The PDK used here is ASAP7 with modified .lib files: the timing, capacitance and power values were changed, while the .lef, .gds and wire RC files are unchanged. All results below are for the modified .lib, and differ from what the original PDK gives.

==> src/rtl/debug_trace_buffer_pkg.sv <==
// Shared types for the commit-trace buffer: one captured register-file write.
package debug_trace_params;

  typedef struct packed {
    logic [31:0] program_count;
    logic [3:0]  write_strobe;
    logic [4:0]  write_address;
    logic [31:0] write_data;
  } TraceEntry;

  localparam int TRACE_ENTRY_WIDTH = $bits(TraceEntry);

endpackage

==> src/rtl/debug_trace_buffer_if.sv <==
// Capture-side and consumer-side signals of the trace buffer.
// The master modport is the buffer's view; slave is the view of the core and consumer.
interface debug_trace_buffer_if #(
  parameter int DEPTH      = 16,
  parameter int DROP_WIDTH = 16
);

  logic [31:0]            debug_program_count;
  logic [3:0]             debug_register_file_write_enabled;
  logic [4:0]             debug_register_file_write_address;
  logic [31:0]            debug_register_file_write_data;
  logic                   capture_enabled;
  logic                   trace_valid;
  logic                   trace_ready;
  logic [31:0]            trace_program_count;
  logic [3:0]             trace_write_strobe;
  logic [4:0]             trace_write_address;
  logic [31:0]            trace_write_data;
  logic [$clog2(DEPTH):0] trace_count;
  logic                   trace_overflow;
  logic [DROP_WIDTH-1:0]  dropped_count;
  logic                   overflow_clear;

  modport master (
    input  debug_program_count, debug_register_file_write_enabled,
           debug_register_file_write_address, debug_register_file_write_data,
           capture_enabled, trace_ready, overflow_clear,
    output trace_valid, trace_program_count, trace_write_strobe,
           trace_write_address, trace_write_data, trace_count,
           trace_overflow, dropped_count
  );

  modport slave (
    output debug_program_count, debug_register_file_write_enabled,
           debug_register_file_write_address, debug_register_file_write_data,
           capture_enabled, trace_ready, overflow_clear,
    input  trace_valid, trace_program_count, trace_write_strobe,
           trace_write_address, trace_write_data, trace_count,
           trace_overflow, dropped_count
  );

endinterface

==> src/rtl/debug_trace_buffer_storage.sv <==
// Trace entry storage: one synchronous write port, one asynchronous read port.
// Deliberately not reset; contents are only meaningful once written.
module trace_fifo_storage
  import debug_trace_params::*;
#(
  parameter int DEPTH = 16,
  localparam int AW   = $clog2(DEPTH)
) (
  input  logic          clock,
  input  logic          write_enable,
  input  logic [AW-1:0] write_pointer,
  input  TraceEntry     write_entry,
  input  logic [AW-1:0] read_pointer,
  output TraceEntry     read_entry
);

  logic [TRACE_ENTRY_WIDTH-1:0] mem_r [DEPTH];

  // Write port: a slot changes only on an accepted push.
  always_ff @(posedge clock) begin
    if (write_enable) begin
      mem_r[write_pointer] <= write_entry;
    end
  end

  assign read_entry = TraceEntry'(mem_r[read_pointer]);

endmodule

==> src/rtl/debug_trace_buffer.sv <==
// FIFO of retired register-file writes with a valid/ready drain port and
// a sticky overflow flag plus saturating dropped-entry counter.
module debug_trace_buffer
  import debug_trace_params::*;
#(
  parameter int DEPTH      = 16,
  parameter int DROP_WIDTH = 16
) (
  input logic                clock,
  input logic                reset,
  debug_trace_buffer_if.master bus
);

  localparam int AW = $clog2(DEPTH);
  localparam int CW = AW + 1;
  localparam logic [CW-1:0] FULL_COUNT = CW'(DEPTH);

  logic [AW-1:0]         write_pointer_r;
  logic [AW-1:0]         read_pointer_r;
  logic [CW-1:0]         count_r;
  logic                  valid_r;
  logic                  overflow_r;
  logic [DROP_WIDTH-1:0] dropped_r;

  logic                  capture_s;
  logic                  full_s;
  logic                  pop_s;
  logic                  push_s;
  logic                  drop_s;
  logic [CW-1:0]         count_next_s;
  logic                  overflow_next_s;
  logic [DROP_WIDTH-1:0] dropped_next_s;
  TraceEntry             write_entry_s;
  TraceEntry             read_entry_s;

  function automatic logic [DROP_WIDTH-1:0] saturating_increment(
    input logic [DROP_WIDTH-1:0] value
  );
    if (value == {DROP_WIDTH{1'b1}}) begin
      return value;
    end else begin
      return value + DROP_WIDTH'(1);
    end
  endfunction

  assign capture_s = bus.capture_enabled
                   & (bus.debug_register_file_write_enabled != 4'b0000)
                   & (bus.debug_register_file_write_address != 5'd0);
  assign full_s    = (count_r == FULL_COUNT);
  assign pop_s     = valid_r & bus.trace_ready;
  // A pop on a full FIFO frees the slot this cycle, so the capture still lands.
  assign push_s    = capture_s & (~full_s | pop_s);
  assign drop_s    = capture_s & full_s & ~pop_s;

  assign write_entry_s = '{
    program_count: bus.debug_program_count,
    write_strobe:  bus.debug_register_file_write_enabled,
    write_address: bus.debug_register_file_write_address,
    write_data:    bus.debug_register_file_write_data
  };

  trace_fifo_storage #(.DEPTH(DEPTH)) u_storage (
    .clock         (clock),
    .write_enable  (push_s),
    .write_pointer (write_pointer_r),
    .write_entry   (write_entry_s),
    .read_pointer  (read_pointer_r),
    .read_entry    (read_entry_s)
  );

  // Next occupancy and overflow bookkeeping; a drop outranks a same-cycle clear.
  always_comb begin
    count_next_s    = count_r;
    overflow_next_s = overflow_r;
    dropped_next_s  = dropped_r;

    case ({push_s, pop_s})
      2'b10:   count_next_s = count_r + CW'(1);
      2'b01:   count_next_s = count_r - CW'(1);
      default: count_next_s = count_r;
    endcase

    if (drop_s) begin
      overflow_next_s = 1'b1;
      if (bus.overflow_clear) begin
        dropped_next_s = DROP_WIDTH'(1);
      end else begin
        dropped_next_s = saturating_increment(dropped_r);
      end
    end else if (bus.overflow_clear) begin
      overflow_next_s = 1'b0;
      dropped_next_s  = {DROP_WIDTH{1'b0}};
    end else begin
      overflow_next_s = overflow_r;
      dropped_next_s  = dropped_r;
    end
  end

  // Pointer, occupancy, valid and overflow registers.
  always_ff @(posedge clock or posedge reset) begin
    if (reset) begin
      write_pointer_r <= {AW{1'b0}};
      read_pointer_r  <= {AW{1'b0}};
      count_r         <= {CW{1'b0}};
      valid_r         <= 1'b0;
      overflow_r      <= 1'b0;
      dropped_r       <= {DROP_WIDTH{1'b0}};
    end else begin
      if (push_s) begin
        write_pointer_r <= write_pointer_r + AW'(1);
      end
      if (pop_s) begin
        read_pointer_r <= read_pointer_r + AW'(1);
      end
      count_r    <= count_next_s;
      valid_r    <= (count_next_s != {CW{1'b0}});
      overflow_r <= overflow_next_s;
      dropped_r  <= dropped_next_s;
    end
  end

  assign bus.trace_valid         = valid_r;
  assign bus.trace_program_count = read_entry_s.program_count;
  assign bus.trace_write_strobe  = read_entry_s.write_strobe;
  assign bus.trace_write_address = read_entry_s.write_address;
  assign bus.trace_write_data    = read_entry_s.write_data;
  assign bus.trace_count         = count_r;
  assign bus.trace_overflow      = overflow_r;
  assign bus.dropped_count       = dropped_r;

endmodule

==> src/flat_wrapper.sv <==
// flat-port wrapper written by rule: the top's interface ports become plain ports
module debug_trace_buffer_flat import debug_trace_params::*;
#(
  parameter int DEPTH      = 16,
  parameter int DROP_WIDTH = 16
)
  (clock, reset, bus_debug_program_count, bus_debug_register_file_write_enabled, bus_debug_register_file_write_address, bus_debug_register_file_write_data, bus_capture_enabled, bus_trace_ready, bus_overflow_clear, bus_trace_valid, bus_trace_program_count, bus_trace_write_strobe, bus_trace_write_address, bus_trace_write_data, bus_trace_count, bus_trace_overflow, bus_dropped_count);
  debug_trace_buffer_if #(.DEPTH(DEPTH), .DROP_WIDTH(DROP_WIDTH)) bus_i ();
  input logic clock;
  input logic reset;
  input wire logic [$bits(bus_i.debug_program_count)-1:0] bus_debug_program_count;
  input wire logic [$bits(bus_i.debug_register_file_write_enabled)-1:0] bus_debug_register_file_write_enabled;
  input wire logic [$bits(bus_i.debug_register_file_write_address)-1:0] bus_debug_register_file_write_address;
  input wire logic [$bits(bus_i.debug_register_file_write_data)-1:0] bus_debug_register_file_write_data;
  input wire logic [$bits(bus_i.capture_enabled)-1:0] bus_capture_enabled;
  input wire logic [$bits(bus_i.trace_ready)-1:0] bus_trace_ready;
  input wire logic [$bits(bus_i.overflow_clear)-1:0] bus_overflow_clear;
  output wire logic [$bits(bus_i.trace_valid)-1:0] bus_trace_valid;
  output wire logic [$bits(bus_i.trace_program_count)-1:0] bus_trace_program_count;
  output wire logic [$bits(bus_i.trace_write_strobe)-1:0] bus_trace_write_strobe;
  output wire logic [$bits(bus_i.trace_write_address)-1:0] bus_trace_write_address;
  output wire logic [$bits(bus_i.trace_write_data)-1:0] bus_trace_write_data;
  output wire logic [$bits(bus_i.trace_count)-1:0] bus_trace_count;
  output wire logic [$bits(bus_i.trace_overflow)-1:0] bus_trace_overflow;
  output wire logic [$bits(bus_i.dropped_count)-1:0] bus_dropped_count;
  assign bus_i.debug_program_count = bus_debug_program_count;
  assign bus_i.debug_register_file_write_enabled = bus_debug_register_file_write_enabled;
  assign bus_i.debug_register_file_write_address = bus_debug_register_file_write_address;
  assign bus_i.debug_register_file_write_data = bus_debug_register_file_write_data;
  assign bus_i.capture_enabled = bus_capture_enabled;
  assign bus_i.trace_ready = bus_trace_ready;
  assign bus_i.overflow_clear = bus_overflow_clear;
  assign bus_trace_valid = bus_i.trace_valid;
  assign bus_trace_program_count = bus_i.trace_program_count;
  assign bus_trace_write_strobe = bus_i.trace_write_strobe;
  assign bus_trace_write_address = bus_i.trace_write_address;
  assign bus_trace_write_data = bus_i.trace_write_data;
  assign bus_trace_count = bus_i.trace_count;
  assign bus_trace_overflow = bus_i.trace_overflow;
  assign bus_dropped_count = bus_i.dropped_count;
  debug_trace_buffer #(.DEPTH(DEPTH), .DROP_WIDTH(DROP_WIDTH)) u_core (.clock(clock), .reset(reset), .bus(bus_i));
endmodule
==> config.mk <==
export PLATFORM = asap7
export DESIGN_NAME = debug_trace_buffer_flat
export DESIGN_NICKNAME = d
export VERILOG_FILES = /design/src/rtl/debug_trace_buffer_pkg.sv /design/src/rtl/debug_trace_buffer_if.sv /design/src/rtl/debug_trace_buffer_storage.sv /design/src/rtl/debug_trace_buffer.sv /design/src/flat_wrapper.sv
export SDC_FILE = /design/constraint.sdc
export NUM_CORES = 1
export LEC_CHECK = 0
export BC_NLDM_LIB_FILES = /design/modified/asap7sc7p5t_AO_RVT_FF_nldm_211120.lib /design/modified/asap7sc7p5t_INVBUF_RVT_FF_nldm_220122.lib /design/modified/asap7sc7p5t_OA_RVT_FF_nldm_211120.lib /design/modified/asap7sc7p5t_SIMPLE_RVT_FF_nldm_211120.lib /design/modified/asap7sc7p5t_SEQ_RVT_FF_nldm_220123.lib
export BUFFER_PORTS_ARGS = -buffer_cell BUFx2_ASAP7_75t_R
export CORE_MARGIN = 2
export CORE_UTILIZATION = 50
export CORNER = BC
export CTS_CLUSTER_DIAMETER = 20
export DETAILED_ROUTE_END_ITERATION = 16
export GPL_TIMING_DRIVEN = 1
export PLACE_DENSITY = 0.68
export RECOVER_POWER = 100
export SLEW_MARGIN = 25
export SYNTH_ARGS = -nofsm -noshare
export SYNTH_HDL_FRONTEND = slang
export SYNTH_HIERARCHICAL = 1
export SYNTH_MINIMUM_KEEP_SIZE = 0
export SYNTH_SLANG_ARGS = --single-unit
==> constraint.sdc <==
# times in ps, capacitances in fF
create_clock -name clock -period 640 [get_ports clock]
set_clock_uncertainty 5 [all_clocks]
set_input_delay 64 -clock clock [delete_from_list [all_inputs] [get_ports clock]]
set_output_delay 64 -clock clock [all_outputs]
set_load 2 [all_outputs]
==> asap7_excerpts/config.mk <==
# Some lines of asap7/config.mk
# The design's config.mk overrides what is set with ?=.
export DONT_USE_CELLS          = *x1p*_ASAP7* *xp*_ASAP7*
export DONT_USE_CELLS          += SDF* ICG*
export PLACE_DENSITY ?= 0.60
export MIN_ROUTING_LAYER       ?= M2
export MIN_CLK_ROUTING_LAYER   ?= M4
export MAX_ROUTING_LAYER       ?= M7
==> asap7_excerpts/tech.lef <==
# Some lines of asap7/lef/asap7_tech_1x_201209.lef
LAYER M1
  TYPE ROUTING ;
  DIRECTION VERTICAL ;
  PITCH 0.036 ;
  WIDTH 0.018 ;
END M1
LAYER M2
  TYPE ROUTING ;
  DIRECTION HORIZONTAL ;
  WIDTH 0.018 ;
  PITCH 0.045 0.036 ;
END M2
LAYER M3
  TYPE ROUTING ;
  DIRECTION VERTICAL ;
  PITCH 0.036 ;
  WIDTH 0.018 ;
END M3
LAYER M4
  TYPE ROUTING ;
  DIRECTION HORIZONTAL ;
  PITCH 0.048 ;
  WIDTH 0.024 ;
END M4
LAYER M5
  TYPE ROUTING ;
  DIRECTION VERTICAL ;
  PITCH 0.048 ;
  WIDTH 0.024 ;
END M5
LAYER M6
  TYPE ROUTING ;
  DIRECTION HORIZONTAL ;
  PITCH 0.064 ;
  WIDTH 0.032 ;
END M6
LAYER M7
  TYPE ROUTING ;
  DIRECTION VERTICAL ;
  PITCH 0.064 ;
  WIDTH 0.032 ;
  TYPE ROUTING ;
  DIRECTION VERTICAL ;
END M7
# Some lines of asap7/lef/asap7sc7p5t_28_R_1x_220121a.lef
SITE asap7sc7p5t
  CLASS CORE ;
  SIZE 0.054 BY 0.270 ;
END asap7sc7p5t
==> asap7_excerpts/setRC.tcl <==
# Some lines of asap7/setRC.tcl
# kohm/um and fF/um, for estimates until the routed wires are extracted.
set_layer_rc -layer M2 -resistance 4.62311E-02 -capacitance 1.84542E-01
set_layer_rc -layer M3 -resistance 3.63251E-02 -capacitance 1.53955E-01
set_layer_rc -layer M4 -resistance 2.03083E-02 -capacitance 1.89434E-01
set_layer_rc -layer M5 -resistance 1.93005E-02 -capacitance 1.71593E-01
set_layer_rc -layer M6 -resistance 1.18619E-02 -capacitance 1.76146E-01
set_layer_rc -layer M7 -resistance 1.25311E-02 -capacitance 1.47030E-01
set_wire_rc -signal -resistance 3.23151E-02 -capacitance 1.73323E-01
set_wire_rc -clock -resistance 5.13971E-02 -capacitance 1.44549E-01
==> asap7_excerpts/modified/cells.lib <==
/* Modified .lib (not the original ASAP7 values) */
/* Excerpt of the modified library that the flow read. Cells: for some kinds of gate, the type with
   the most instances after synthesis. It also covers part of the worst setup path after layout.
   Some of that path's arcs have their delay table, with only the index points near the path's slews
   and loads. Of an arc's conditions, only those that set its delay on the path are kept. Further
   tables are examples, with their first few index points only. Units and nominal conditions, the
   same in each file, are given once. Other cells, attributes and tables are omitted. */
/* /design/modified/asap7sc7p5t_AO_RVT_FF_nldm_211120.lib (modified) */
library (asap7sc7p5t_AO_RVT_FF_nldm_211120) {
  delay_model : table_lookup;
  capacitive_load_unit (1,ff);
  leakage_power_unit : "1pW";
  time_unit : "1ps";
  voltage_unit : "1V";
  input_threshold_pct_fall : 50;
  input_threshold_pct_rise : 50;
  nom_voltage : 0.77;
  output_threshold_pct_fall : 50;
  output_threshold_pct_rise : 50;
  slew_lower_threshold_pct_fall : 10;
  slew_lower_threshold_pct_rise : 10;
  slew_upper_threshold_pct_fall : 90;
  slew_upper_threshold_pct_rise : 90;
  lu_table_template (delay_template_7x7_x1) {
    variable_1 : input_net_transition;
    variable_2 : total_output_net_capacitance;
  }
  power_lut_template (power_template_7x7_x1) {
    variable_1 : input_transition_time;
    variable_2 : total_output_net_capacitance;
  }
  cell (AO21x1_ASAP7_75t_R) {
    area : 0.08748;
    leakage_power () {
      value : 62.3315;
    }
    pin (Y) {
      direction : output;
      function : "(A1 * A2) + (B)";
      timing () {
        related_pin : "A1";
        timing_sense : positive_unate;
        timing_type : combinational;
        cell_rise (delay_template_7x7_x1) {
          index_1 ("5, 10, 20");
          index_2 ("0.72, 1.44");
          values ( \
            "20.5502, 24.3413", \
            "22.0134, 25.8107", \
            "24.4361, 28.3028" \
          );
        }
      }
      internal_power () {
        related_pin : "B";
        when : "(!A1 * !A2)";
        rise_power (power_template_7x7_x1) {
          index_1 ("5, 10, 20");
          index_2 ("0.72, 1.44");
          values ( \
            "0.132037, 0.138248", \
            "0.125697, 0.130808", \
            "0.121985, 0.126618" \
          );
        }
      }
    }
    pin (A1) {
      direction : input;
      capacitance : 0.558007;
      rise_capacitance : 0.558007;
      fall_capacitance : 0.550437;
    }
    pin (A2) {
      direction : input;
      capacitance : 0.570756;
      rise_capacitance : 0.570756;
      fall_capacitance : 0.570601;
    }
    pin (B) {
      direction : input;
      capacitance : 0.571017;
      rise_capacitance : 0.564136;
      fall_capacitance : 0.571017;
    }
  }
}
/* /design/modified/asap7sc7p5t_INVBUF_RVT_FF_nldm_220122.lib (modified) */
library (asap7sc7p5t_INVBUF_RVT_FF_nldm_211120) {
  lu_table_template (delay_template_7x7_x1) {
    variable_1 : input_net_transition;
    variable_2 : total_output_net_capacitance;
  }
  cell (BUFx12f_ASAP7_75t_R) {
    area : 0.26244;
    pin (Y) {
      direction : output;
      function : "A";
      timing () {
        related_pin : "A";
        timing_sense : positive_unate;
        timing_type : combinational;
        cell_fall (delay_template_7x7_x1) {
          index_1 ("5, 10, 20");
          index_2 ("46.08, 92.16");
          values ( \
            "39.1662, 56.4763", \
            "41.9842, 59.3665", \
            "47.3914, 64.7632" \
          );
        }
      }
    }
    pin (A) {
      direction : input;
      capacitance : 2.13343;
      rise_capacitance : 2.13343;
      fall_capacitance : 2.12947;
    }
  }
  cell (BUFx2_ASAP7_75t_R) {
    area : 0.0729;
    leakage_power () {
      value : 59.1454;
    }
    pin (Y) {
      direction : output;
      function : "A";
      timing () {
        related_pin : "A";
        timing_sense : positive_unate;
        timing_type : combinational;
        cell_fall (delay_template_7x7_x1) {
          index_1 ("10, 20, 40");
          index_2 ("1.44, 2.88");
          values ( \
            "26.6084, 30.5238", \
            "32.1407, 36.0715", \
            "40.5562, 44.716" \
          );
        }
      }
    }
    pin (A) {
      direction : input;
      capacitance : 0.473174;
      rise_capacitance : 0.473174;
      fall_capacitance : 0.472899;
    }
  }
  cell (INVx1_ASAP7_75t_R) {
    area : 0.04374;
    leakage_power () {
      value : 32.29;
    }
    pin (Y) {
      direction : output;
      function : "!A";
    }
    pin (A) {
      direction : input;
      capacitance : 0.704227;
      rise_capacitance : 0.704188;
      fall_capacitance : 0.704227;
    }
  }
  cell (INVx6_ASAP7_75t_R) {
    area : 0.11664;
    pin (Y) {
      direction : output;
      function : "!A";
      timing () {
        related_pin : "A";
        timing_sense : negative_unate;
        timing_type : combinational;
        cell_fall (delay_template_7x7_x1) {
          index_1 ("20, 40, 80, 160");
          index_2 ("23.04, 46.08");
          values ( \
            "22.8488, 35.2179", \
            "29.5037, 43.7532", \
            "38.1532, 56.8882", \
            "48.9035, 74.1166" \
          );
        }
      }
    }
    pin (A) {
      direction : input;
      capacitance : 3.98253;
      rise_capacitance : 3.98253;
      fall_capacitance : 3.98018;
    }
  }
}
/* /design/modified/asap7sc7p5t_OA_RVT_FF_nldm_211120.lib (modified) */
library (asap7sc7p5t_OA_RVT_FF_nldm_211120) {
  lu_table_template (delay_template_7x7_x1) {
    variable_1 : input_net_transition;
    variable_2 : total_output_net_capacitance;
  }
  cell (OA211x2_ASAP7_75t_R) {
    area : 0.11664;
    leakage_power () {
      value : 116.462;
    }
    pin (Y) {
      direction : output;
      function : "(A1 * B * C) + (A2 * B * C)";
      timing () {
        related_pin : "C";
        timing_sense : positive_unate;
        timing_type : combinational;
        when : "(A1 * A2 * B)";
        cell_fall (delay_template_7x7_x1) {
          index_1 ("160, 320");
          index_2 ("1.44, 2.88, 5.76");
          values ( \
            "93.9973, 98.6873, 105.855", \
            "129.814, 135.091, 143.184" \
          );
        }
      }
    }
    pin (A1) {
      direction : input;
      capacitance : 0.541166;
      rise_capacitance : 0.536639;
      fall_capacitance : 0.541166;
    }
    pin (A2) {
      direction : input;
      capacitance : 0.570419;
      rise_capacitance : 0.570067;
      fall_capacitance : 0.570419;
    }
    pin (B) {
      direction : input;
      capacitance : 0.437017;
      rise_capacitance : 0.437017;
      fall_capacitance : 0.430291;
    }
    pin (C) {
      direction : input;
      capacitance : 0.447261;
      rise_capacitance : 0.447261;
      fall_capacitance : 0.439142;
    }
  }
  cell (OA33x2_ASAP7_75t_R) {
    area : 0.1458;
    pin (Y) {
      direction : output;
      function : "(A1 * B1) + (A1 * B2) + (A1 * B3) + (A2 * B1) + (A2 * B2) + (A2 * B3) + (A3 * B1) + (A3 * B2) + (A3 * B3)";
      timing () {
        related_pin : "B2";
        timing_sense : positive_unate;
        timing_type : combinational;
        when : "(A1 * !A2 * !A3 * !B1 * !B3)";
        cell_fall (delay_template_7x7_x1) {
          index_1 ("10, 20");
          index_2 ("1.44, 2.88");
          values ( \
            "36.6159, 41.1408", \
            "39.596, 44.1135" \
          );
        }
      }
    }
    pin (A1) {
      direction : input;
      capacitance : 0.578531;
      rise_capacitance : 0.577624;
      fall_capacitance : 0.578531;
    }
    pin (A2) {
      direction : input;
      capacitance : 0.549407;
      rise_capacitance : 0.548142;
      fall_capacitance : 0.549407;
    }
    pin (A3) {
      direction : input;
      capacitance : 0.613542;
      rise_capacitance : 0.613542;
      fall_capacitance : 0.606359;
    }
    pin (B1) {
      direction : input;
      capacitance : 0.612837;
      rise_capacitance : 0.605274;
      fall_capacitance : 0.612837;
    }
    pin (B2) {
      direction : input;
      capacitance : 0.593412;
      rise_capacitance : 0.585787;
      fall_capacitance : 0.593412;
    }
    pin (B3) {
      direction : input;
      capacitance : 0.648884;
      rise_capacitance : 0.648884;
      fall_capacitance : 0.648572;
    }
  }
}
/* /design/modified/asap7sc7p5t_SIMPLE_RVT_FF_nldm_211120.lib (modified) */
library (asap7sc7p5t_SIMPLE_RVT_FF_nldm_250407) {
  lu_table_template (delay_template_7x7) {
    variable_1 : input_net_transition;
    variable_2 : total_output_net_capacitance;
  }
  power_lut_template (power_template_7x7) {
    variable_1 : input_transition_time;
    variable_2 : total_output_net_capacitance;
  }
  cell (AND3x1_ASAP7_75t_R) {
    area : 0.08748;
    cell_leakage_power : 45.1376;
    leakage_power () {
      value : 45.1376;
    }
    pin (Y) {
      direction : output;
      function : "(A * B * C)";
      timing () {
        related_pin : "A";
        timing_sense : positive_unate;
        timing_type : combinational;
        cell_fall (delay_template_7x7) {
          index_1 ("10, 20");
          index_2 ("0.72, 1.44");
          values ( \
            "19.5817, 22.7431", \
            "23.5566, 26.8331" \
          );
        }
      }
    }
    pin (A) {
      direction : input;
      capacitance : 0.555324;
      rise_capacitance : 0.554559;
      fall_capacitance : 0.555324;
    }
    pin (B) {
      direction : input;
      capacitance : 0.52058;
      rise_capacitance : 0.52058;
      fall_capacitance : 0.511085;
    }
    pin (C) {
      direction : input;
      capacitance : 0.548604;
      rise_capacitance : 0.548604;
      fall_capacitance : 0.538456;
    }
  }
  cell (FAx1_ASAP7_75t_R) {
    area : 0.20412;
    cell_leakage_power : 110.527;
    leakage_power () {
      value : 110.527;
    }
    pin (CON) {
      direction : output;
      function : "(!A * !B) + (!A * !CI) + (!B * !CI)";
      timing () {
        related_pin : "A";
        timing_sense : negative_unate;
        timing_type : combinational;
        cell_rise (delay_template_7x7) {
          index_1 ("5, 10");
          index_2 ("0.72, 1.44, 2.88");
          values ( \
            "20.2264, 25.6694, 36.4359", \
            "22.1766, 27.6379, 38.4363" \
          );
        }
      }
    }
    pin (SN) {
      direction : output;
      function : "(A * B * !CI) + (A * !B * CI) + (!A * B * CI) + (!A * !B * !CI)";
    }
    pin (A) {
      direction : input;
      capacitance : 2.12501;
      rise_capacitance : 2.12501;
      fall_capacitance : 2.12306;
    }
    pin (B) {
      direction : input;
      capacitance : 2.33166;
      rise_capacitance : 2.32826;
      fall_capacitance : 2.33166;
    }
    pin (CI) {
      direction : input;
      capacitance : 1.71734;
      rise_capacitance : 1.715;
      fall_capacitance : 1.71734;
    }
  }
  cell (NAND2x1_ASAP7_75t_R) {
    area : 0.08748;
    cell_leakage_power : 67.9112;
    leakage_power () {
      value : 67.9112;
    }
    pin (Y) {
      direction : output;
      function : "(!A) + (!B)";
      timing () {
        related_pin : "A";
        timing_sense : negative_unate;
        timing_type : combinational;
        cell_rise (delay_template_7x7) {
          index_1 ("5, 10");
          index_2 ("0.72, 1.44");
          values ( \
            "11.4773, 14.4407", \
            "13.9031, 16.8841" \
          );
        }
      }
    }
    pin (A) {
      direction : input;
      capacitance : 0.917133;
      rise_capacitance : 0.917133;
      fall_capacitance : 0.888513;
    }
    pin (B) {
      direction : input;
      capacitance : 0.918467;
      rise_capacitance : 0.917099;
      fall_capacitance : 0.918467;
    }
  }
  cell (NOR2x1_ASAP7_75t_R) {
    area : 0.08748;
    cell_leakage_power : 56.8824;
    leakage_power () {
      value : 56.8824;
    }
    pin (Y) {
      direction : output;
      function : "(!A * !B)";
      timing () {
        related_pin : "A";
        timing_sense : negative_unate;
        timing_type : combinational;
        cell_rise (delay_template_7x7) {
          index_1 ("5, 10, 20");
          index_2 ("0.72, 1.44");
          values ( \
            "7.2763, 9.30214", \
            "8.58328, 10.6738", \
            "10.2671, 12.7595" \
          );
        }
      }
      internal_power () {
        related_pin : "B";
        rise_power (power_template_7x7) {
          index_1 ("5, 10, 20");
          index_2 ("0.72, 1.44, 2.88");
          values ( \
            "0.629399, 0.643945, 0.655643", \
            "0.613227, 0.62529, 0.641186", \
            "0.61037, 0.61649, 0.626628" \
          );
        }
      }
    }
    pin (A) {
      direction : input;
      capacitance : 0.947813;
      rise_capacitance : 0.915893;
      fall_capacitance : 0.947813;
    }
    pin (B) {
      direction : input;
      capacitance : 0.960645;
      rise_capacitance : 0.960645;
      fall_capacitance : 0.95894;
    }
  }
  cell (OR3x1_ASAP7_75t_R) {
    area : 0.08748;
    cell_leakage_power : 53.1489;
    leakage_power () {
      value : 53.1489;
    }
    pin (Y) {
      direction : output;
      function : "(A) + (B) + (C)";
      timing () {
        related_pin : "A";
        timing_sense : positive_unate;
        timing_type : combinational;
        cell_rise (delay_template_7x7) {
          index_1 ("5, 10, 20");
          index_2 ("0.72, 1.44");
          values ( \
            "17.8741, 21.5983", \
            "20.392, 24.121", \
            "23.8313, 27.614" \
          );
        }
      }
    }
    pin (A) {
      direction : input;
      capacitance : 0.758286;
      rise_capacitance : 0.758286;
      fall_capacitance : 0.756862;
    }
    pin (B) {
      direction : input;
      capacitance : 0.711297;
      rise_capacitance : 0.697694;
      fall_capacitance : 0.711297;
    }
    pin (C) {
      direction : input;
      capacitance : 0.749671;
      rise_capacitance : 0.734469;
      fall_capacitance : 0.749671;
    }
  }
  cell (TIEHIx1_ASAP7_75t_R) {
    area : 0.04374;
    cell_leakage_power : 0.614041;
    leakage_power () {
      value : 0.614041;
    }
    pin (H) {
      direction : output;
      function : "1";
    }
  }
  cell (XNOR2x2_ASAP7_75t_R) {
    area : 0.16038;
    cell_leakage_power : 129.667;
    leakage_power () {
      value : 129.667;
    }
    pin (Y) {
      direction : output;
      function : "(A * B) + (!A * !B)";
      timing () {
        related_pin : "A";
        timing_sense : non_unate;
        timing_type : combinational;
        cell_rise (delay_template_7x7) {
          index_1 ("5, 10");
          index_2 ("1.44, 2.88");
          values ( \
            "36.4941, 40.4848", \
            "38.5276, 42.5278" \
          );
        }
      }
    }
    pin (A) {
      direction : input;
      capacitance : 0.909082;
      rise_capacitance : 0.903697;
      fall_capacitance : 0.909082;
    }
    pin (B) {
      direction : input;
      capacitance : 0.852046;
      rise_capacitance : 0.852046;
      fall_capacitance : 0.771302;
    }
  }
}
/* /design/modified/asap7sc7p5t_SEQ_RVT_FF_nldm_220123.lib (modified) */
library (asap7sc7p5t_SEQ_RVT_FF_nldm_220123) {
  lu_table_template (delay_template_7x7) {
    variable_1 : input_net_transition;
    variable_2 : total_output_net_capacitance;
  }
  power_lut_template (passive_power_template_7x1) {
    variable_1 : input_transition_time;
  }
  cell (DFFASRHQNx1_ASAP7_75t_R) {
    area : 0.37908;
    pin (QN) {
      direction : output;
      function : "IQN";
      timing () {
        related_pin : "CLK";
        timing_sense : non_unate;
        timing_type : rising_edge;
        cell_rise (delay_template_7x7) {
          index_1 ("20, 40");
          index_2 ("2.88, 5.76");
          values ( \
            "54.079, 64.4355", \
            "58.2823, 68.638" \
          );
        }
      }
    }
    pin (CLK) {
      direction : input;
      capacitance : 0.412585;
      rise_capacitance : 0.412585;
      fall_capacitance : 0.412426;
    }
    pin (D) {
      direction : input;
      capacitance : 0.511212;
      rise_capacitance : 0.511212;
      fall_capacitance : 0.508819;
    }
    pin (RESETN) {
      direction : input;
      capacitance : 0.658385;
      rise_capacitance : 0.658385;
      fall_capacitance : 0.656248;
    }
    pin (SETN) {
      direction : input;
      capacitance : 0.954857;
      rise_capacitance : 0.95293;
      fall_capacitance : 0.954857;
    }
    ff (IQN,IQNN) {
      clear : "!SETN";
      clocked_on : "CLK";
      next_state : "!D";
      preset : "!RESETN";
    }
  }
  cell (DFFHQNx1_ASAP7_75t_R) {
    area : 0.2916;
    leakage_power () {
      value : 106.996;
    }
    pin (QN) {
      direction : output;
      function : "IQN";
    }
    pin (CLK) {
      direction : input;
      capacitance : 0.428048;
      rise_capacitance : 0.424308;
      fall_capacitance : 0.428048;
      internal_power () {
        when : "(!D * !QN)";
        fall_power (passive_power_template_7x1) {
          index_1 ("5, 10, 20");
          values ( \
            "0.766435, 0.760248, 0.754742" \
          );
        }
      }
    }
    pin (D) {
      direction : input;
      capacitance : 0.509507;
      rise_capacitance : 0.509507;
      fall_capacitance : 0.50779;
    }
    ff (IQN,IQNN) {
      clocked_on : "CLK";
      next_state : "!D";
    }
  }
}
# results with the modified .lib
======== Yosys cells after proc, flatten, opt, wreduce, memory -nomap -nowiden ========
Memory sizes are Yosys's and may differ from the RTL's.
Index checks and enable logic that the tools add are counted.
operators by class
  add/subtract/negate cells ............... 5
  equality and inequality tests ........... 5
  mux-type cells .......................... 9
  bitwise logic cells ..................... 9
  reductions and logical operators ........ 5
operator list
  kind                                                                   count
  16-bit two-way mux                                                     4
  16-bit by 1-bit adder with 16-bit output, second input constant        1
  16-bit equality test, second input constant                            1
  5-bit one-hot mux with 2 select lines                                  1
  5-bit nonzero test                                                     2
  4-bit by 1-bit adder with 4-bit output, second input constant          2
  1-bit bitwise AND                                                      6
  5-bit by 1-bit adder with 5-bit output, second input constant          1
  5-bit equality test, second input constant                             1
  5-bit by 1-bit subtractor with 5-bit output, second input constant     1
  1-bit two-way mux                                                      4
  4-bit nonzero test                                                     1
  2-bit by 1-bit equality test with 1-bit output, second input constant  1
  2-bit equality test, second input constant                             1
  2-bit inequality test, second input constant                           1
  1-bit NOT                                                              2
  2-bit AND reduction                                                    1
  2-bit nonzero test                                                     1
  1-bit bitwise OR                                                       1
storage, ports and cells
  bits in registers ....................... 31
  RAM bits ................................ 1168
  bits of input ports ..................... 78
  output and inout bits ................... 96
  logic and storage cells ................. 40
  memories ................................ 1
memory list
  name                    depth  bits a word  rd ports  clocked after memory_dff  write ports  RTL line                          RTL
  u_core.u_storage.mem_r  16     73           1         0                         1            debug_trace_buffer_storage.sv:17  logic [TRACE_ENTRY_WIDTH-1:0] mem_r [DEPTH];

======== Depth between registers and ports, before layout ========
  word-level depth ........................ 7
  mapped depth ............................ 10

======== Hierarchy ========
Netlist, hierarchy kept.
by module, submodules not included
  module              times used  cells an instance  area each (sq um)
  trace_fifo_storage  1           6140               765.231
  debug_trace_buffer  1           192                26.521

======== Worst setup path before layout ========
No wires, ideal clock.
  kind .................................... input port to flip-flop
  start ................................... input bus_debug_register_file_write_address[4]
  end ..................................... register u_core.valid_r, in the netlist u_core/bus.trace_valid
  setup time .............................. 8.1 ps
  arrival ................................. 398.3 ps
  data required time ...................... 626.9 ps
  path slack .............................. 228.6 ps
  cell stages on the path ................. 9
  buffers on the path ..................... 0
  cells stage by stage .................... OR5x1 -> AND3x1 -> NOR2x1 -> FAx1 -> INVx1 -> AND2x2 -> AO32x1 -> XNOR2x2 -> OR4x1
between the ends
  word-level cells in the longest chain between the ends .. 6
RTL lines
  what                                                                                   RTL line                   RTL
  start, declared                                                                        flat_wrapper.sv:13         input wire logic [$bits(bus_i.debug_register_file_write_address)-1:0] bus_debug_register_file_write_address;
  5-bit nonzero test *                                                                   debug_trace_buffer.sv:48   & (bus.debug_register_file_write_address != 5'd0);
  1-bit bitwise AND *                                                                    debug_trace_buffer.sv:48
  1-bit bitwise AND *                                                                    debug_trace_buffer.sv:52   assign push_s = capture_s & (~full_s | pop_s);
  2-bit by 1-bit equality test with 1-bit output or 2-bit equality test (tied branches)  debug_trace_buffer.sv:77   case ({push_s, pop_s})
  5-bit one-hot mux with 2 select lines *                                                debug_trace_buffer.sv:77
  net u_core.count_next_s[2]                                                             debug_trace_buffer.sv:30   logic [CW-1:0] count_next_s;
  5-bit nonzero test *                                                                   debug_trace_buffer.sv:116  valid_r <= (count_next_s != {CW{1'b0}});
  end signal, assigned                                                                   debug_trace_buffer.sv:116
  end, declared                                                                          debug_trace_buffer.sv:21   logic valid_r;
The timed path passes the listed nets; every way through them passes the cells marked *.
A chain may end at the register's enable or synchronous reset.

======== Worst setup path in the final report ========
  start ................................... register u_core.read_pointer_r[0]
  end ..................................... output bus_trace_program_count[1]
between the ends
  word-level cells in the longest chain between the ends .. 1
RTL lines
  what                     RTL line                   RTL
  start, declared          debug_trace_buffer.sv:19   logic [AW-1:0] read_pointer_r;
  start signal, assigned   debug_trace_buffer.sv:103  read_pointer_r <= {AW{1'b0}};
  start signal, assigned   debug_trace_buffer.sv:113  read_pointer_r <= read_pointer_r + AW'(1);
  memory read 16 x 73 bit  -
  end, declared            flat_wrapper.sv:19         output wire logic [$bits(bus_i.trace_program_count)-1:0] bus_trace_program_count;
Every way passes these cells.

======== The excerpt's cells in the synthesized netlist ========
cells by type
  cell type                      count  total area (sq um)
  AO21x1                         1183   103.489
  NOR2x1                         1181   103.314
  DFFHQNx1                       1168   340.589
  INVx1                          621    27.163
  NAND2x1                        601    52.575
  OA211x2                        581    67.768
  BUFx2                          501    36.523
  AND3x1                         86     7.523
  OR3x1                          83     7.261
  OA33x2                         68     9.914
  DFFASRHQNx1                    31     11.751
  XNOR2x2                        11     1.764
  FAx1                           1      0.204
  TIEHIx1                        1      0.044
  types not in the excerpt (23)  215    21.870
  total                          6332   791.752

======== Cell delays on the worst setup path of the routed design ========
With extracted wires. A load is pins plus wire; the timer also models wire resistance, so a delay can differ from the table's value at that load.
start of the path
  kind .................................... flip-flop to output port
  launch clock arrival .................... 144.8 ps
arcs
  cell type    arc        edges         wire delay to the input (ps)  input slew (ps)  load capacitance (fF)  arc delay (ps)  output arrival (ps)
  DFFASRHQNx1  CLK to QN  rise to rise  0.0                           20.6             5.66                   63.5            208.3
  INVx6        A to Y     rise to fall  1.3                           47.9             26.74                  30.0            239.6
  BUFx6f       A to Y     fall to fall  8.5                           55.7             4.15                   42.1            290.2
  BUFx12f      A to Y     fall to fall  1.7                           16.9             73.09                  40.7            332.6
  OA211x2      C to Y     fall to fall  48.4                          162.4            0.70                   92.1            473.1
  OA33x2       B2 to Y    fall to fall  0.1                           19.1             1.24                   38.6            511.8
  AND3x1       A to Y     fall to fall  0.2                           17.4             0.85                   23.1            535.1
  BUFx2        A to Y     fall to fall  0.1                           11.7             2.19                   29.5            564.7
at the end point
  arrival ................................. 565.0 ps
  data required time ...................... 571.0 ps
  path slack .............................. 6.0 ps

# results with the modified .lib
==> load_flow_metrics.sql <==
INSERT INTO impl_metrics (metric_group, metric, value, unit) VALUES
('routing', 'avgViaCountPerCell', '7.85', ''),
('worst_setup_path', 'reg2reg_from', 'u_core/bus.trace_count[0]', ''),
('synthesis', 'synth.area.top_cells', 'DFFHQNx1, AO21x1, NOR2x1', ''),
('worst_setup_path', 'worst_ep_arrival_time', '565', 'ps'),
('worst_setup_path', 'critPathCaptureType', 'output pin', ''),
('sta', 'slew_headroom', '-0.252', ''),
('worst_setup_path', 'critPathMaxStageDelay', '92', 'ps'),
('routing', 'initialDrtViolationCount', '1560', ''),
('sta', 'worst_pin_slew', '401', 'ps'),
('sta', 'finalSetupViolations', '0', ''),
('synthesis', 'yosysUniqueCellTypes', '37', ''),
('placement', 'dpl.hpwl', '10100', 'um'),
('pwr', 'cellPowerDensity', '21500', 'nW/um^2'),
('floorplanning', 'design.core.area', '1560', 'um^2'),
('cells_and_area', 'drive_above_1_share', '0.205', ''),
('sta', 'slew_violations', '387', ''),
('clock_tree', 'worst_setup_hold_path_clk_slew', '22', 'ps'),
('sta', 'timing.final.crit_period', '634', 'ps'),
('routing', 'drt-pass1-iter-count', '4', ''),
('clock_tree', 'cts_sinks', '1199', ''),
('floorplanning', 'fp-row-count', '146', ''),
('worst_setup_path', 'startpoint', 'u_core/read_pointer_r[0]', ''),
('synthesis', 'synth.cells.most_frequent', 'AO21x1, NOR2x1, DFFHQNx1', ''),
('routing', 'wl_m4', '1550', 'um'),
('global_routing', 'grt_overflow_total', '0', ''),
('worst_hold_path', 'holdCritPathClass', 'in2reg', ''),
('synthesis', 'yosysSeqAreaShare', '0.445', ''),
('sta', 'setup_repair_after_global_routing_missed_its_margin', 'yes', ''),
('cells_and_area', 'flow.area_growth_from_synthesis', '4.81', '%'),
('synthesis', 'netlist.top_cell.by_area', 'DFFHQNx1', ''),
('floorplanning', 'floorplan.initialDensity', '0.506', ''),
('cells_and_area', 'multi_input_area', '370', 'um^2'),
('routing', 'routed_wire_length_per_instance', '2.54', 'um'),
('run_status', 'violations', 'max-slew violations', ''),
('routing', 'wl_m2', '7260', 'um'),
('worst_setup_path', 'timing.critical_path.buf_inv', '4', ''),
('synthesis', 'synth.most_common_cell', 'AO21x1', ''),
('floorplanning', 'floorplan.io_pins', '174', ''),
('sta', 'fmaxAchievable', '1580', 'MHz'),
('routing', 'drc_errors', '0', ''),
('routing', 'finalWirelength', '17200', 'um'),
('synthesis', 'synth_area_per_cell', '0.125', 'um^2'),
('cells_and_area', 'final_cells', '6772', ''),
('cells_and_area', 'register_area', '352', 'um^2'),
('floorplanning', 'chipWidth', '43.8', 'um'),
('routing', 'route.m3.wl', '8120', 'um'),
('placement', 'post-place-cells', '6474', ''),
('cells_and_area', 'n_fill_cell', '8081', ''),
('synthesis', 'synth_warnings', '34', ''),
('sta', 'setup_tns', '0', 'ps'),
('run_status', 'status', 'complete, but fails checks', ''),
('worst_setup_path', 'critical-path-slowest-cell', 'OA211x2', ''),
('synthesis', 'postSynthRegisterBits', '1199', ''),
('clock_tree', 'cts_inserted_buffers', '69', ''),
('synthesis', 'postSynth.topFlopCell', 'DFFHQNx1', ''),
('synthesis', 'synth_cells', '6332', ''),
('global_routing', 'grt_pass1_wl', '25800', 'um'),
('worst_setup_path', 'required', '571', 'ps'),
('clock_tree', 'cts-htree-levels', '3', ''),
('pwr', 'p_leak', '0.418', 'uW'),
('worst_setup_path', 'crit_path_start_kind', 'flop', ''),
('synthesis', 'post_synth_instance_area', '792', 'um^2'),
('placement', 'io_buffer_count', '173', ''),
('global_routing', 'grt_pass1_vias', '46400', ''),
('clock_tree', 'worst_skew_pair.late_latency', '148', 'ps'),
('sta', 'hold_violations', '0', ''),
('worst_setup_path', 'worstPathCellList', 'INVx6 > BUFx6f > BUFx12f > OA211x2 > OA33x2 > AND3x1 > BUFx2', ''),
('floorplanning', 'dieHeight', '43.8', 'um'),
('cells_and_area', 'layout.nets', '6433', ''),
('pwr', 'vdd_drop_max', '5.48', 'mV'),
('clock_tree', 'cts.path.max_buffers', '3', '');
==> state kept, by name (all words and copies together), names as in the netlist <==
name,count
u_core/write_pointer_r,4
u_core/u_storage/mem_r,1168
u_core/read_pointer_r,4
u_core/bus.dropped_count,16
u_core/bus.trace_valid,1
u_core/bus.trace_count,5
u_core/bus.trace_overflow,1
==> cells by family (layout without fill, tap and decap cells) <==
group / after synthesis / after routing / synth area share
other: 1 / 31 / 0.0000552
buffers and inverters: 1189 / 1231 / 0.0884
xor gates and xnor gates: 11 / 11 / 0.00223
DFF: 1199 / 1199 / 0.445
AOI/OAI and AO/OA: 1861 / 1861 / 0.233
adders and majority gates: 1 / 1 / 0.000258
and+or+nand+nor: 2070 / 2072 / 0.231
==> worst register-to-register path, stage delays in order (launching register included) <==
cell and delay, ps:
DFFASRHQNx1 60, AND4x1 34, OA211x2 49, NOR2x1 41, AND3x1 53, AND3x1 184, BUFx2 132, AO21x1 47
==> layout by cell type, fill, tap and decap left out, drive strengths merged, types with 68 or more instances in the layout <==
cell,n
NAND2,603
BUF,579
INV,646
OR4,75
AND3,86
NOR2,1181
OR3,84
DFFHQN,1168
OA211,581
AO21,1184
OA33,68
==> timing repair <==
action / 4_1_cts / 5_1_grt
endpoints found under the hold margin: 1219 / 0
pin swaps: 2 / 4
resized for setup: 35 / 18
setup buffers: 1 / 10
gates cloned: 3 / 5
setup endpoints to repair: 72 / 67
hold buffers: 154 / 0
==> final cells by class <==
class | count | share of cell area
Tie cell | 31 | 0.00163
Clock inverter | 26 | 0.00329
Timing Repair inverter | 2 | 0.000211
Multi-Input combinational cell | 3945 | 0.445
Sequential cell | 1199 | 0.425
Inverter | 624 | 0.0338
Tap cell | 366 | 0.0129
Timing Repair Buffer | 482 | 0.0482
Clock buffer | 97 | 0.0299
==> where the power goes <==
group	total (uW)	internal [uW]	switching (uW)	leakage (uW)
Combinational	8260	5090	3170	0.271
Sequential	6910	5840	1070	0.129
Clock	2650	1760	898	0.0179
Total	17800	12700	5140	0.418
==> layer usage <==
layer | part of all wire | global-route usage
M3 | 0.47 | 0.207
M4 | 0.090 | 0.0197
M6 | 0 | 0
M2 | 0.42 | 0.262
M7 | 0 | 0
M5 | 0.017 | 0.0155
==> path summary, 6_finish.rpt <==
path                                             endpoint  slack (ps)  cells past startpoint
min in group asynchronous    u_core/bus.dropped_count[12]          18                      6
min reg2reg                 u_core/u_storage/mem_r[2][56]          56                      2
max                            bus_trace_program_count[1]           6                      7
max in group asynchronous        u_core/read_pointer_r[2]         567                      6
max reg2reg                u_core/u_storage/mem_r[13][54]          17                      7
min                         u_core/u_storage/mem_r[9][29]          16                      4
==> per-stage QoR <==
stage	util	total power, uW	hold slack, ps	worst slack, ps	area, um^2
after floorplan	-	14000	38.6	229	793
final	0.530	17800	16.0	6.02	830
after detailed placement	0.507	15100	40.9	59.4	793
after CTS	0.533	17800	1.93	0.142	834
after global placement	0.506	15100	40.6	68.4	792
after global routing	0.530	18400	7.13	-0.575	830
(Power assumes the default switching activity.)
